This run uses the IHP SG13G2 PDK with a modified .lib file. The gates' delay, capacitance and power values were changed, so the results differ from those of the original IHP SG13G2. The other PDK files (.lef, .gds, wire RC) are unchanged.

--- src/rtl/i2s_rx_core.sv ---
// I2S / left-justified receive master: SCK/WS generation, stereo capture, valid/ready out.
// Optional sticky overrun flag (ovf/ovf_clr) when I2S_RX_OVF_EN is defined.
module i2s_rx_core #(
  parameter int CLK_DIV   = 28,
  parameter int SLOT_BITS = 32,
  parameter int DATA_BITS = 24
) (
  input  logic                 clk,
  input  logic                 Reset_n,
  input  logic                 en,
  input  logic                 lj_mode,
  input  logic                 SD_input,
  output logic                 SCK_output,
  output logic                 WS_output,
  output logic [DATA_BITS-1:0] L_Data,
  output logic [DATA_BITS-1:0] R_Data,
  output logic                 valid,
  input  logic                 ready
`ifdef I2S_RX_OVF_EN
  ,
  output logic                 ovf,
  input  logic                 ovf_clr
`endif
);

  localparam int PW = $clog2(CLK_DIV);
  localparam int BW = $clog2(2 * SLOT_BITS);

  localparam logic [PW-1:0] PH_LAST = PW'(CLK_DIV - 1);
  localparam logic [PW-1:0] PH_STB  = PW'(CLK_DIV / 2 - 1);

  localparam logic [BW-1:0] BIT_LAST = BW'(2 * SLOT_BITS - 1);
  localparam logic [BW-1:0] WS_START = BW'(SLOT_BITS);

  // Capture window bounds (inclusive) for both data delays.
  localparam logic [BW-1:0] L_LO_LJ  = BW'(0);
  localparam logic [BW-1:0] L_LO_I2S = BW'(1);
  localparam logic [BW-1:0] L_HI_LJ  = BW'(DATA_BITS - 1);
  localparam logic [BW-1:0] L_HI_I2S = BW'(DATA_BITS);
  localparam logic [BW-1:0] R_LO_LJ  = BW'(SLOT_BITS);
  localparam logic [BW-1:0] R_LO_I2S = BW'(SLOT_BITS + 1);
  localparam logic [BW-1:0] R_HI_LJ  = BW'(SLOT_BITS + DATA_BITS - 1);
  localparam logic [BW-1:0] R_HI_I2S = BW'(SLOT_BITS + DATA_BITS);

  logic [PW-1:0]        phase;
  logic [BW-1:0]        bit_idx;
  logic                 lj_q;
  logic [DATA_BITS-1:0] l_sr;
  logic [DATA_BITS-1:0] r_sr;
  logic                 done_q;

  logic          strobe;
  logic [BW-1:0] l_lo, l_hi, r_lo, r_hi;
  logic          l_win, r_win, done;
  logic          overrun;

  always_ff @(posedge clk or negedge Reset_n) begin
    if (!Reset_n) begin
      phase   <= '0;
      bit_idx <= '0;
    end else if (!en) begin
      phase   <= '0;
      bit_idx <= '0;
    end else if (phase == PH_LAST) begin
      phase   <= '0;
      if (bit_idx == BIT_LAST) bit_idx <= '0;
      else                     bit_idx <= bit_idx + 1'b1;
    end else begin
      phase <= phase + 1'b1;
    end
  end

  // Mode is latched once per frame so mid-frame changes wait for the next frame.
  always_ff @(posedge clk or negedge Reset_n) begin
    if (!Reset_n) begin
      lj_q <= 1'b0;
    end else if (bit_idx == '0 && phase == '0) begin
      lj_q <= lj_mode;
    end
  end

  assign SCK_output = (phase > PH_STB);
  assign WS_output  = (bit_idx >= WS_START);

  always_comb begin
    strobe = en && (phase == PH_STB);
    l_lo   = lj_q ? L_LO_LJ : L_LO_I2S;
    l_hi   = lj_q ? L_HI_LJ : L_HI_I2S;
    r_lo   = lj_q ? R_LO_LJ : R_LO_I2S;
    r_hi   = lj_q ? R_HI_LJ : R_HI_I2S;
    l_win  = (bit_idx >= l_lo) && (bit_idx <= l_hi);
    r_win  = (bit_idx >= r_lo) && (bit_idx <= r_hi);
    done   = strobe && (bit_idx == r_hi);
  end

  always_ff @(posedge clk or negedge Reset_n) begin
    if (!Reset_n) begin
      l_sr   <= '0;
      r_sr   <= '0;
      done_q <= 1'b0;
    end else if (!en) begin
      l_sr   <= '0;
      r_sr   <= '0;
      done_q <= 1'b0;
    end else begin
      done_q <= done;
      if (strobe && l_win) l_sr <= {l_sr[DATA_BITS-2:0], SD_input};
      if (strobe && r_win) r_sr <= {r_sr[DATA_BITS-2:0], SD_input};
    end
  end

  assign overrun = done_q && valid && !ready;

  always_ff @(posedge clk or negedge Reset_n) begin
    if (!Reset_n) begin
      L_Data <= '0;
      R_Data <= '0;
      valid  <= 1'b0;
    end else if (done_q) begin
      L_Data <= l_sr;
      R_Data <= r_sr;
      valid  <= 1'b1;
    end else if (valid && ready) begin
      valid  <= 1'b0;
    end
  end

`ifdef I2S_RX_OVF_EN
  always_ff @(posedge clk or negedge Reset_n) begin
    if (!Reset_n)     ovf <= 1'b0;
    else if (overrun) ovf <= 1'b1;
    else if (ovf_clr) ovf <= 1'b0;
  end
`else
  logic unused_overrun;
  assign unused_overrun = overrun;
`endif

endmodule

--- config.mk ---
export PLATFORM = ihp-sg13g2
export DESIGN_NAME = i2s_rx_core
export DESIGN_NICKNAME = d
export VERILOG_FILES = /design/src/rtl/i2s_rx_core.sv
export SDC_FILE = /design/constraint.sdc
export NUM_CORES = 1
export LEC_CHECK = 0
export ABC_AREA = 0
export BUFFER_PORTS_ARGS = -buffer_cell sg13g2_buf_2
export CAP_MARGIN = 40
export CORE_ASPECT_RATIO = 2
export CORE_MARGIN = 20
export CORE_UTILIZATION = 37
export CTS_CLUSTER_SIZE = 5
export DETAILED_ROUTE_END_ITERATION = 8
export LIB_FILES = /design/modified/sg13g2_stdcell_typ_1p20V_25C.lib
export SETUP_SLACK_MARGIN = 0.3
export SLEW_MARGIN = 20
export SYNTH_ARGS = -nofsm -noshare
export SYNTH_HDL_FRONTEND = slang
export SYNTH_SLANG_ARGS = --single-unit
export TNS_END_PERCENT = 5
--- constraint.sdc ---
create_clock -name clk -period 1.15 [get_ports clk]
set_input_delay 0.115 -clock clk [delete_from_list [all_inputs] [get_ports clk]]
set_output_delay 0.115 -clock clk [all_outputs]
set_load 0.05 [all_outputs]
--- ihp-sg13g2_excerpts/config.mk ---
# From ihp-sg13g2/config.mk (excerpt)
# The design's config.mk overrides what is set with ?=.
export DONT_USE_CELLS += \
sg13g2_lgcp_1 \
sg13g2_sighold \
sg13g2_slgcp_1 \
sg13g2_dfrbp_2
export IO_PLACER_V ?= Metal2
export IO_PLACER_H ?= Metal3
export MIN_ROUTING_LAYER    ?= Metal2
export MAX_ROUTING_LAYER    ?= Metal5
--- ihp-sg13g2_excerpts/tech.lef ---
# From ihp-sg13g2/lef/sg13g2_tech.lef (excerpt)
LAYER Metal2
  TYPE ROUTING ;
  DIRECTION VERTICAL ;
  PITCH 0.48 ;
  WIDTH 0.20 ;
END Metal2
LAYER Metal3
  TYPE ROUTING ;
  DIRECTION HORIZONTAL ;
  PITCH 0.42 ;
  WIDTH 0.20 ;
END Metal3
LAYER Metal4
  TYPE ROUTING ;
  DIRECTION VERTICAL ;
  PITCH 0.48 ;
  WIDTH 0.20 ;
END Metal4
LAYER Metal5
  TYPE ROUTING ;
  DIRECTION HORIZONTAL ;
  PITCH 0.42 ;
  WIDTH 0.20 ;
END Metal5
# From ihp-sg13g2/lef/sg13g2_stdcell.lef (excerpt)
SITE CoreSite
  CLASS CORE ;
  SIZE 0.48 BY 3.78 ;
END CoreSite
--- ihp-sg13g2_excerpts/setRC.tcl ---
# From ihp-sg13g2/setRC.tcl (excerpt)
# Resistance in kohm and capacitance in pF, per um of wire. Final timing uses extracted values instead.
set_layer_rc -layer Metal2 -resistance 2.53519E-03 -capacitance 1.69121E-04
set_layer_rc -layer Metal3 -resistance 1.54329E-03 -capacitance 1.82832E-04
set_layer_rc -layer Metal4 -resistance 6.31424E-04 -capacitance 1.66454E-04
set_layer_rc -layer Metal5 -resistance 6.84051E-04 -capacitance 8.57431E-05
set_wire_rc -signal -resistance 2.07259E-03 -capacitance 1.73072E-04
set_wire_rc -clock -resistance 2.48603E-03 -capacitance 1.44812E-04
--- ihp-sg13g2_excerpts/modified/cells.lib ---
/* modified .lib (not the original values) */
/* An excerpt, not the whole library; the values are the modified ones that the flow read. It holds,
   for a selection of cell families, the type with the most instances after synthesis. Some cells of
   the worst setup path after layout are included. Some of that path's arcs have their delay table,
   with only the index points near the path's slews and loads. Of an arc's conditions, only those
   that set its delay on the path are kept. The other tables are samples, cut to their first index
   points. Everything else is left out. */
/* /design/modified/sg13g2_stdcell_typ_1p20V_25C.lib (modified) */
library (sg13g2_stdcell_typ_1p20V_25C) {
  delay_model : table_lookup;
  capacitive_load_unit (1,pf);
  leakage_power_unit : "1pW";
  time_unit : "1ns";
  voltage_unit : "1V";
  nom_voltage : 1.2;
  power_lut_template (POWER_7x7ds1) {
    variable_1 : input_transition_time;
    variable_2 : total_output_net_capacitance;
  }
  lu_table_template (TIMING_DELAY_7x7ds1) {
    variable_1 : input_net_transition;
    variable_2 : total_output_net_capacitance;
  }
  power_lut_template (passive_POWER_7x1ds1) {
    variable_1 : input_transition_time;
  }
  cell (sg13g2_a21o_1) {
    area : 12.7008;
    cell_leakage_power : 221.614;
    pin (X) {
      direction : "output";
      function : "((A1*A2)+B1)";
      timing () {
        related_pin : "A1";
        timing_sense : positive_unate;
        timing_type : combinational;
        cell_rise (TIMING_DELAY_7x7ds1) {
          index_1 ("0.0186, 0.0966, 0.174");
          index_2 ("0.001, 0.0234");
          values ( \
            "0.121153, 0.22719", \
            "0.174964, 0.281188", \
            "0.2131, 0.321009" \
          );
        }
      }
    }
    pin (A1) {
      direction : "input";
      capacitance : 0.0025817;
    }
    pin (A2) {
      direction : "input";
      capacitance : 0.00266697;
    }
    pin (B1) {
      direction : "input";
      capacitance : 0.00250005;
    }
  }
  cell (sg13g2_and2_1) {
    area : 9.072;
    cell_leakage_power : 180.269;
    pin (X) {
      direction : "output";
      function : "(A*B)";
      internal_power () {
        related_pin : "B";
        rise_power (POWER_7x7ds1) {
          index_1 ("0.0186, 0.0966, 0.174");
          index_2 ("0.001, 0.0234, 0.039");
          values ( \
            "0.00969446, 0.0101938, 0.0101967", \
            "0.00938861, 0.00983558, 0.00995509", \
            "0.00933289, 0.00970548, 0.00974861" \
          );
        }
      }
    }
    pin (A) {
      direction : "input";
      capacitance : 0.00203405;
    }
    pin (B) {
      direction : "input";
      capacitance : 0.0020289;
    }
  }
  cell (sg13g2_and4_1) {
    area : 14.5152;
    pin (X) {
      direction : "output";
      function : "(A*B*C*D)";
      timing () {
        related_pin : "D";
        timing_sense : positive_unate;
        timing_type : combinational;
        cell_rise (TIMING_DELAY_7x7ds1) {
          index_1 ("0.0186, 0.0966");
          index_2 ("0.001, 0.0234, 0.039");
          values ( \
            "0.129892, 0.206939, 0.249279", \
            "0.155886, 0.233289, 0.275511" \
          );
        }
      }
    }
    pin (A) {
      direction : "input";
      capacitance : 0.00189582;
    }
    pin (B) {
      direction : "input";
      capacitance : 0.00199663;
    }
    pin (C) {
      direction : "input";
      capacitance : 0.00199295;
    }
    pin (D) {
      direction : "input";
      capacitance : 0.00199932;
    }
  }
  cell (sg13g2_buf_1) {
    area : 7.2576;
    cell_leakage_power : 121.349;
    pin (X) {
      direction : "output";
      function : "A";
    }
    pin (A) {
      direction : "input";
      capacitance : 0.00228602;
    }
  }
  cell (sg13g2_buf_8) {
    area : 23.5872;
    pin (X) {
      direction : "output";
      function : "A";
      timing () {
        related_pin : "A";
        timing_sense : positive_unate;
        timing_type : combinational;
        cell_fall (TIMING_DELAY_7x7ds1) {
          index_1 ("0.0186, 0.0966, 0.174");
          index_2 ("0.001, 0.1872");
          values ( \
            "0.0781706, 0.159444", \
            "0.124246, 0.207019", \
            "0.154922, 0.240379" \
          );
        }
      }
    }
    pin (A) {
      direction : "input";
      capacitance : 0.00865144;
    }
  }
  cell (sg13g2_dfrbpq_1) {
    area : 48.9888;
    cell_leakage_power : 633.04;
    pin (Q) {
      direction : "output";
      function : "IQ";
      timing () {
        related_pin : "CLK";
        timing_sense : non_unate;
        timing_type : rising_edge;
        cell_rise (TIMING_DELAY_7x7ds1) {
          index_1 ("0.0186, 0.0966");
          index_2 ("0.001, 0.0234, 0.039");
          values ( \
            "0.232905, 0.330118, 0.394659", \
            "0.288886, 0.386956, 0.45167" \
          );
        }
      }
    }
    pin (CLK) {
      direction : "input";
      capacitance : 0.00221574;
      internal_power () {
        rise_power (passive_POWER_7x1ds1) {
          index_1 ("0.0186, 0.0966, 0.174");
          values ( \
            "0.012041, 0.0116199, 0.0116487" \
          );
        }
      }
    }
    pin (D) {
      direction : "input";
      capacitance : 0.0011357;
    }
    pin (RESET_B) {
      direction : "input";
      capacitance : 0.00406933;
    }
    ff (IQ,IQN) {
      clear : "RESET_B'";
      clocked_on : "CLK";
      next_state : "D";
    }
  }
  cell (sg13g2_inv_1) {
    area : 5.4432;
    cell_leakage_power : 81.2741;
    pin (Y) {
      direction : "output";
      function : "!(A)";
      timing () {
        related_pin : "A";
        timing_sense : negative_unate;
        timing_type : combinational;
        cell_rise (TIMING_DELAY_7x7ds1) {
          index_1 ("0.0186, 0.0966, 0.174");
          index_2 ("0.001, 0.0234");
          values ( \
            "0.0180969, 0.0747093", \
            "0.0350534, 0.112094", \
            "0.0435242, 0.141706" \
          );
        }
      }
    }
    pin (A) {
      direction : "input";
      capacitance : 0.00260938;
    }
  }
  cell (sg13g2_mux2_1) {
    area : 18.144;
    cell_leakage_power : 194.608;
    pin (X) {
      direction : "output";
      function : "(!S*A0)+(S*A1)";
      timing () {
        related_pin : "S";
        timing_sense : negative_unate;
        timing_type : combinational;
        when : "(A0 * !A1)";
        cell_rise (TIMING_DELAY_7x7ds1) {
          index_1 ("0.0186, 0.0966");
          index_2 ("0.001, 0.0234");
          values ( \
            "0.112095, 0.17926", \
            "0.144397, 0.211663" \
          );
        }
      }
      internal_power () {
        related_pin : "S";
        rise_power (POWER_7x7ds1) {
          index_1 ("0.0186, 0.0966");
          index_2 ("0.001, 0.0234, 0.039");
          values ( \
            "0.0123444, 0.012862, 0.0128994", \
            "0.0122202, 0.0127116, 0.012791" \
          );
        }
      }
    }
    pin (A0) {
      direction : "input";
      capacitance : 0.00266933;
    }
    pin (A1) {
      direction : "input";
      capacitance : 0.00276923;
    }
    pin (S) {
      direction : "input";
      capacitance : 0.0048483;
    }
  }
  cell (sg13g2_nand3_1) {
    area : 9.072;
    cell_leakage_power : 62.7731;
    pin (Y) {
      direction : "output";
      function : "!(A*B*C)";
    }
    pin (A) {
      direction : "input";
      capacitance : 0.0025054;
    }
    pin (B) {
      direction : "input";
      capacitance : 0.00261826;
    }
    pin (C) {
      direction : "input";
      capacitance : 0.00259188;
    }
  }
  cell (sg13g2_nand3b_1) {
    area : 12.7008;
    pin (Y) {
      direction : "output";
      function : "!(!A_N*B*C)";
      timing () {
        related_pin : "C";
        timing_sense : negative_unate;
        timing_type : combinational;
        cell_fall (TIMING_DELAY_7x7ds1) {
          index_1 ("0.0186, 0.0966");
          index_2 ("0.001, 0.0234");
          values ( \
            "0.0632464, 0.206127", \
            "0.0894828, 0.238299" \
          );
        }
      }
    }
    pin (A_N) {
      direction : "input";
      capacitance : 0.00193363;
    }
    pin (B) {
      direction : "input";
      capacitance : 0.00258659;
    }
    pin (C) {
      direction : "input";
      capacitance : 0.00260116;
    }
  }
  cell (sg13g2_nor2b_2) {
    area : 12.7008;
    pin (Y) {
      direction : "output";
      function : "!(A+!B_N)";
      timing () {
        related_pin : "B_N";
        timing_sense : positive_unate;
        timing_type : combinational;
        cell_rise (TIMING_DELAY_7x7ds1) {
          index_1 ("0.0186, 0.0966");
          index_2 ("0.001, 0.0468");
          values ( \
            "0.0675593, 0.184025", \
            "0.100262, 0.216829" \
          );
        }
      }
    }
    pin (A) {
      direction : "input";
      capacitance : 0.00555822;
    }
    pin (B_N) {
      direction : "input";
      capacitance : 0.00262686;
    }
  }
  cell (sg13g2_nor3_1) {
    area : 9.072;
    cell_leakage_power : 119.806;
    pin (Y) {
      direction : "output";
      function : "!(A+B+C)";
    }
    pin (A) {
      direction : "input";
      capacitance : 0.00295076;
    }
    pin (B) {
      direction : "input";
      capacitance : 0.00296181;
    }
    pin (C) {
      direction : "input";
      capacitance : 0.00284078;
    }
  }
  cell (sg13g2_o21ai_1) {
    area : 9.072;
    cell_leakage_power : 82.316;
    pin (Y) {
      direction : "output";
      function : "!((A1+A2)*B1)";
      timing () {
        related_pin : "A1";
        timing_sense : negative_unate;
        timing_type : combinational;
        cell_rise (TIMING_DELAY_7x7ds1) {
          index_1 ("0.0186, 0.0966, 0.174");
          index_2 ("0.001, 0.0234, 0.039");
          values ( \
            "0.0808782, 0.270589, 0.400491", \
            "0.115371, 0.309799, 0.440043", \
            "0.1378, 0.343356, 0.474077" \
          );
        }
      }
    }
    pin (A1) {
      direction : "input";
      capacitance : 0.00229265;
    }
    pin (A2) {
      direction : "input";
      capacitance : 0.00227161;
    }
    pin (B1) {
      direction : "input";
      capacitance : 0.00218255;
    }
  }
  cell (sg13g2_or2_1) {
    area : 9.072;
    cell_leakage_power : 89.6181;
    pin (X) {
      direction : "output";
      function : "(A+B)";
      timing () {
        related_pin : "A";
        timing_sense : positive_unate;
        timing_type : combinational;
        cell_rise (TIMING_DELAY_7x7ds1) {
          index_1 ("0.0186, 0.0966");
          index_2 ("0.001, 0.0234");
          values ( \
            "0.06764, 0.146809", \
            "0.112236, 0.192034" \
          );
        }
      }
    }
    pin (A) {
      direction : "input";
      capacitance : 0.0021725;
    }
    pin (B) {
      direction : "input";
      capacitance : 0.00202147;
    }
  }
  cell (sg13g2_xor2_1) {
    area : 14.5152;
    cell_leakage_power : 197.754;
    pin (X) {
      direction : "output";
      function : "(A^B)";
      timing () {
        related_pin : "A";
        timing_sense : non_unate;
        timing_type : combinational;
        cell_rise (TIMING_DELAY_7x7ds1) {
          index_1 ("0.0186, 0.0966");
          index_2 ("0.001, 0.0234");
          values ( \
            "0.0681224, 0.221174", \
            "0.101314, 0.25957" \
          );
        }
      }
    }
    pin (A) {
      direction : "input";
      capacitance : 0.00499838;
    }
    pin (B) {
      direction : "input";
      capacitance : 0.00446798;
    }
  }
}
# results with the modified .lib
[Use of the excerpt's cells after synthesis]
Instances and area
  dfrbpq_1: number 110, total area 5388.8 µm²
  mux2_1: number 99, total area 1796.3 µm²
  and2_1: number 57, total area 517.1 µm²
  buf_1: number 11, total area 79.8 µm²
  buf_8: number 5, total area 117.9 µm²
  xor2_1: number 5, total area 72.6 µm²
  nand3_1: number 4, total area 36.3 µm²
  nor3_1: number 4, total area 36.3 µm²
  o21ai_1: number 3, total area 27.2 µm²
  inv_1: number 3, total area 16.3 µm²
  and4_1: number 2, total area 29.0 µm²
  nand3b_1: number 2, total area 25.4 µm²
  or2_1: number 2, total area 18.1 µm²
  a21o_1: number 1, total area 12.7 µm²
  types not in the excerpt (11): number 24, total area 257.6 µm²
  total: number 332, total area 8431.5 µm²

[Worst setup path after layout, arc by arc]
With extracted wires. A load is pins plus wire; the timer also models wire resistance, so a delay can differ from the table's value at that load.
Start of the path
  kind: reg2reg
  clock arrival at the launching flip-flop: 0.3789 ns
Arc by arc
  dfrbpq_1: timing arc CLK->Q, transitions rise->rise, wire delay to the input 0.0000 ns, input transition 0.0387 ns, fanout 2, load capacitance 0.0077 pF, arc delay 0.2766 ns, arrival at the output 0.6555 ns
  nor2b_2: timing arc B_N->Y, transitions rise->rise, wire delay to the input 0.0000 ns, input transition 0.0619 ns, fanout 2, load capacitance 0.0064 pF, arc delay 0.0993 ns, arrival at the output 0.7549 ns
  and4_1: timing arc D->X, transitions rise->rise, wire delay to the input 0.0000 ns, input transition 0.0425 ns, fanout 3, load capacitance 0.0114 pF, arc delay 0.1737 ns, arrival at the output 0.9286 ns
  nand3b_1: timing arc C->Y, transitions rise->fall, wire delay to the input 0.0002 ns, input transition 0.0644 ns, fanout 1, load capacitance 0.0122 pF, arc delay 0.1518 ns, arrival at the output 1.0806 ns
  buf_8: timing arc A->X, transitions fall->fall, wire delay to the input 0.0002 ns, input transition 0.1302 ns, fanout 6, load capacitance 0.0553 pF, arc delay 0.1617 ns, arrival at the output 1.2425 ns
  buf_8: timing arc A->X, transitions fall->fall, wire delay to the input 0.0010 ns, input transition 0.0476 ns, fanout 8, load capacitance 0.0475 pF, arc delay 0.1154 ns, arrival at the output 1.3588 ns
  mux2_1: timing arc S->X, transitions fall->rise, wire delay to the input 0.0004 ns, input transition 0.0407 ns, fanout 1, load capacitance 0.0028 pF, arc delay 0.1268 ns, arrival at the output 1.4861 ns
At the end point
  arrival time: 1.4861 ns
  data required time: 1.3597 ns
  setup slack: -0.1264 ns

# results with the modified .lib
==> results by group <==
Run status
  – Status: finished with violations
  – Failing checks: max-fanout violations, negative setup slack

Floorplanning
  – Die W: between 100 and 150 um
  – Initial Util: 0.381
  – Total die area: 37,200 um^2
  – Row cnt: 55
  – Die span in y: about 250 um
  – Ports: between 50 and 60
  – Core area: roughly 22,000 um^2
  – Tapcell count: 0

STA
  – Hold slack final: approximately 0.029 ns
  – Fmax: approximately 0.8 GHz
  – Final Cycle Share: 1.11
  – Pins Over Slew Limit: 0
  – Worst-Margin Slew: 0.248 ns
  – RSZ-0062 raised after global routing: true
  – Setup violations, final: 51
  – Pins over their fanout limit: 1
  – Hold Fails Final Rpt: 0
  – Period minus WS final: 1.28 ns
  – Worst clock skew: 0.00538 ns
  – Rel. slew slack: 0.901
  – Post-route setup slack: -0.126 ns

Global routing
  – Largest net degree at the start of global routing: 17
  – Tot GR Track Use: 0.0525
  – Antenna violations before repair: 0
  – Total gr overflow: 0
  – First-pass GRT wire length: roughly 22,000 um
  – Vias in the first global route: approximately 3,100

Setup path
  – CP max stage cell: dfrbpq_1
  – Launch point of the worst reg-to-reg path: phase[2]
  – R2r worst-path depth: 6
  – Worst Setup Start Kind: flip-flop
  – Setup slack, reg-to-reg: -0.13 ns
  – Required time of the critical path: around 1.4 ns
  – Kind of critical path: flip-flop to flip-flop
  – Worst Path Buf+Inv: 2
  – CP dominant cell by count: buf_8
  – Reg2reg end: l_sr[16]
  – Critical path endpoint category: flip-flop
  – CP Max Fanout: 8
  – Crit path DAT: 1.49 ns
  – Largest delay share family, worst path: simple AND/OR/NAND/NOR gates
  – Critical Path Max Stage Delay: 0.28 ns
  – Critical path cell sequence: nor2b_2 > and4_1 > nand3b_1 > buf_8 > buf_8 > mux2_1

Place
  – Detailed-placement wirelength estimate: between 9000 and 10,000 um
  – Placed instance area: about 9500 um^2
  – Input/output buffers: 56
  – GP Congestion: approximately 0.49
  – Dpl ws: -0.179 ns

Clock network
  – Worst skew pair latency: ~0.38 ns
  – Clk root buf: buf_8
  – CTS Sinks: 110
  – Inserted Clock Buffers: 17
  – Clk buf depth: 2
  – CTS tree: done
  – # H-tree levels: 4
  – Clk pin slew, worst setup/hold paths: ~0.04 ns

Power
  – Int Power: between 8 and 9 mW
  – Sequential share of power: 0.561
  – Switching Fraction: 0.110
  – Leakage power: 989 nW
  – Psw: between 1 and 1.5 mW
  – Clock power share: 0.419
  – Combinational Power Share: 0.020
  – VDD IR max: 10.8 mV
  – Pwr Density: just under 900 nW/um^2

Worst hold path
  – Hold Path Sink: valid
  – Hold Path Depth: 3
  – Hold Path Class: primary input to flip-flop
  – Worst hold start: ready

Routing
  – Vias/cell: between 5 and 6
  – Via count: between 2,000 and 3,000
  – DR WL Metal4: 129 um
  – Wire length on Metal3: 5440 um
  – Pre-antenna DRT Iters: 4
  – Iter 0 DRT Violations: between 100 and 150
  – Routed WL: between 10,000 and 15,000 um
  – Routed len/inst: 28.2 um
  – DRC viols: 0
  – Post-route ant nets: 0
  – Wl on Metal2: roughly 8000 um

Flow run
  – Max cap viols: 0

Cells and area
  – Final #Nets: about 480
  – Design area: between 10,000 and 15,000 um^2
  – Share of cells above drive strength 1: 0.349
  – Ant diodes: 0
  – Synth-to-layout area growth: 37.6%

Synthesis
  – Syn nets: approximately 340
  – Cells after Synth: approximately 330
  – Ys Warns: 1
  – Synth Flop Type: dfrbpq_1
  – Cell variety after synth: 25
  – Flops & latches, synth: between 100 and 150
  – Seq/Total Area, Yosys: 0.639
  – Syn Std Cell Area: ~8400 um^2
  – Syn_area_per_cell: 25.4 um^2
## per-stage QoR
step | TNS (ns) | power (mW) | std cells | utilization
3_3_place_gp | -5.29 | 5.90 | 440 | 0.427
2_1_floorplan | -1.46 | 5.78 | 332 | -
3_5_place_dp | -6.49 | 5.91 | 442 | 0.427
4_1_cts | -4.40 | 10.1 | 481 | 0.510
5_1_grt | -8.67 | 10.3 | 482 | 0.524
6_report | -4.65 | 10.1 | 482 | 0.524
## worst max-delay path by stage
stage	start	to	cells after the start	slack, ns
floorplan	phase[0]	l_sr[22]	6	-0.04
global placement	bit_idx[1]	l_sr[12]	6	-0.16
detailed placement	phase[2]	r_sr[5]	5	-0.18
CTS	phase[0]	l_sr[2]	6	-0.11
global route	phase[2]	l_sr[0]	6	-0.21
finish	phase[2]	l_sr[16]	6	-0.13
## worst register-to-register path, stage by stage (launching register included)
cell and delay (ns):
dfrbpq_1 0.28, nor2b_2 0.10, and4_1 0.17, nand3b_1 0.15, buf_8 0.16, buf_8 0.12, mux2_1 0.13
## routing by layer
layer	part of all wire	up-vias	track usage
Metal1	-	1521	-
Metal2	0.59	1259	0.143
Metal3	0.40	28	0.0744
Metal4	0.0095	0	0
Metal5	0	-	0
## cell usage in the layout (no fill, tap or decap), drive strengths merged, types with 4 or more instances in the layout
master / instances
buf: 167
dfrbpq: 110
mux2: 99
and2: 57
xor2: 5
nand3: 4
nand2: 4
nor4: 4
nor3: 4
## synthesized netlist by cell type (3+ instances only)
master	number	area, um^2
and2_1	57	517
buf_1	11	79.8
buf_8	5	118
dfrbpq_1	110	5390
inv_1	3	16.3
mux2_1	99	1800
nand2_1	4	29.0
nand3_1	4	36.3
nor2b_1	3	27.2
nor3_1	4	36.3
nor4_1	3	32.7
o21ai_1	3	27.2
xnor2_1	3	43.5
xor2_1	5	72.6
## sequential cells by signal, summed over array words and instances, names as in the netlist
| name | cells |
|---|---|
| L_Data | 24 |
| R_Data | 24 |
| bit_idx | 6 |
| done_q | 1 |
| l_sr | 24 |
| lj_q | 1 |
| phase | 5 |
| r_sr | 24 |
| valid | 1 |
## layout make-up
class / count / area, um^2
repair buffers: 137 / 2430
fillers: 1132 / 10600
inverters: 3 / 16.3
multi-input cells: 200 / 2810
flip-flops and latches: 110 / 5480
clock buffers: 32 / 858
## power groups by stage
stage / Combinational (mW) / Sequential (mW) / Clock, mW
2_1_floorplan: 0.0586 / 5.73 / 0
3_3_place_gp: 0.182 / 5.72 / 0
3_5_place_dp: 0.189 / 5.72 / 0
4_1_cts: 0.198 / 5.66 / 4.29
5_1_grt: 0.226 / 5.66 / 4.46
6_report: 0.207 / 5.66 / 4.23
## logic make-up (layout without fill, tap and decap cells)
family,Yosys count,after routing,share of synthesized area
xor+xnor,8,8,0.0138
compound gates,4,4,0.00473
buf+inv,22,172,0.0293
simple gates,89,89,0.100
flops,110,110,0.639
mux,99,99,0.213
## what timing repair did
action                                 CTS  global route
gates cloned                             0             0
resized for setup                      148            43
setup buffers                            5             1
pin swaps                                8             6
setup endpoints to repair              158           155
endpoints found under the hold margin    3             0
hold buffers                             2             0
(Power assumes the default switching activity.)
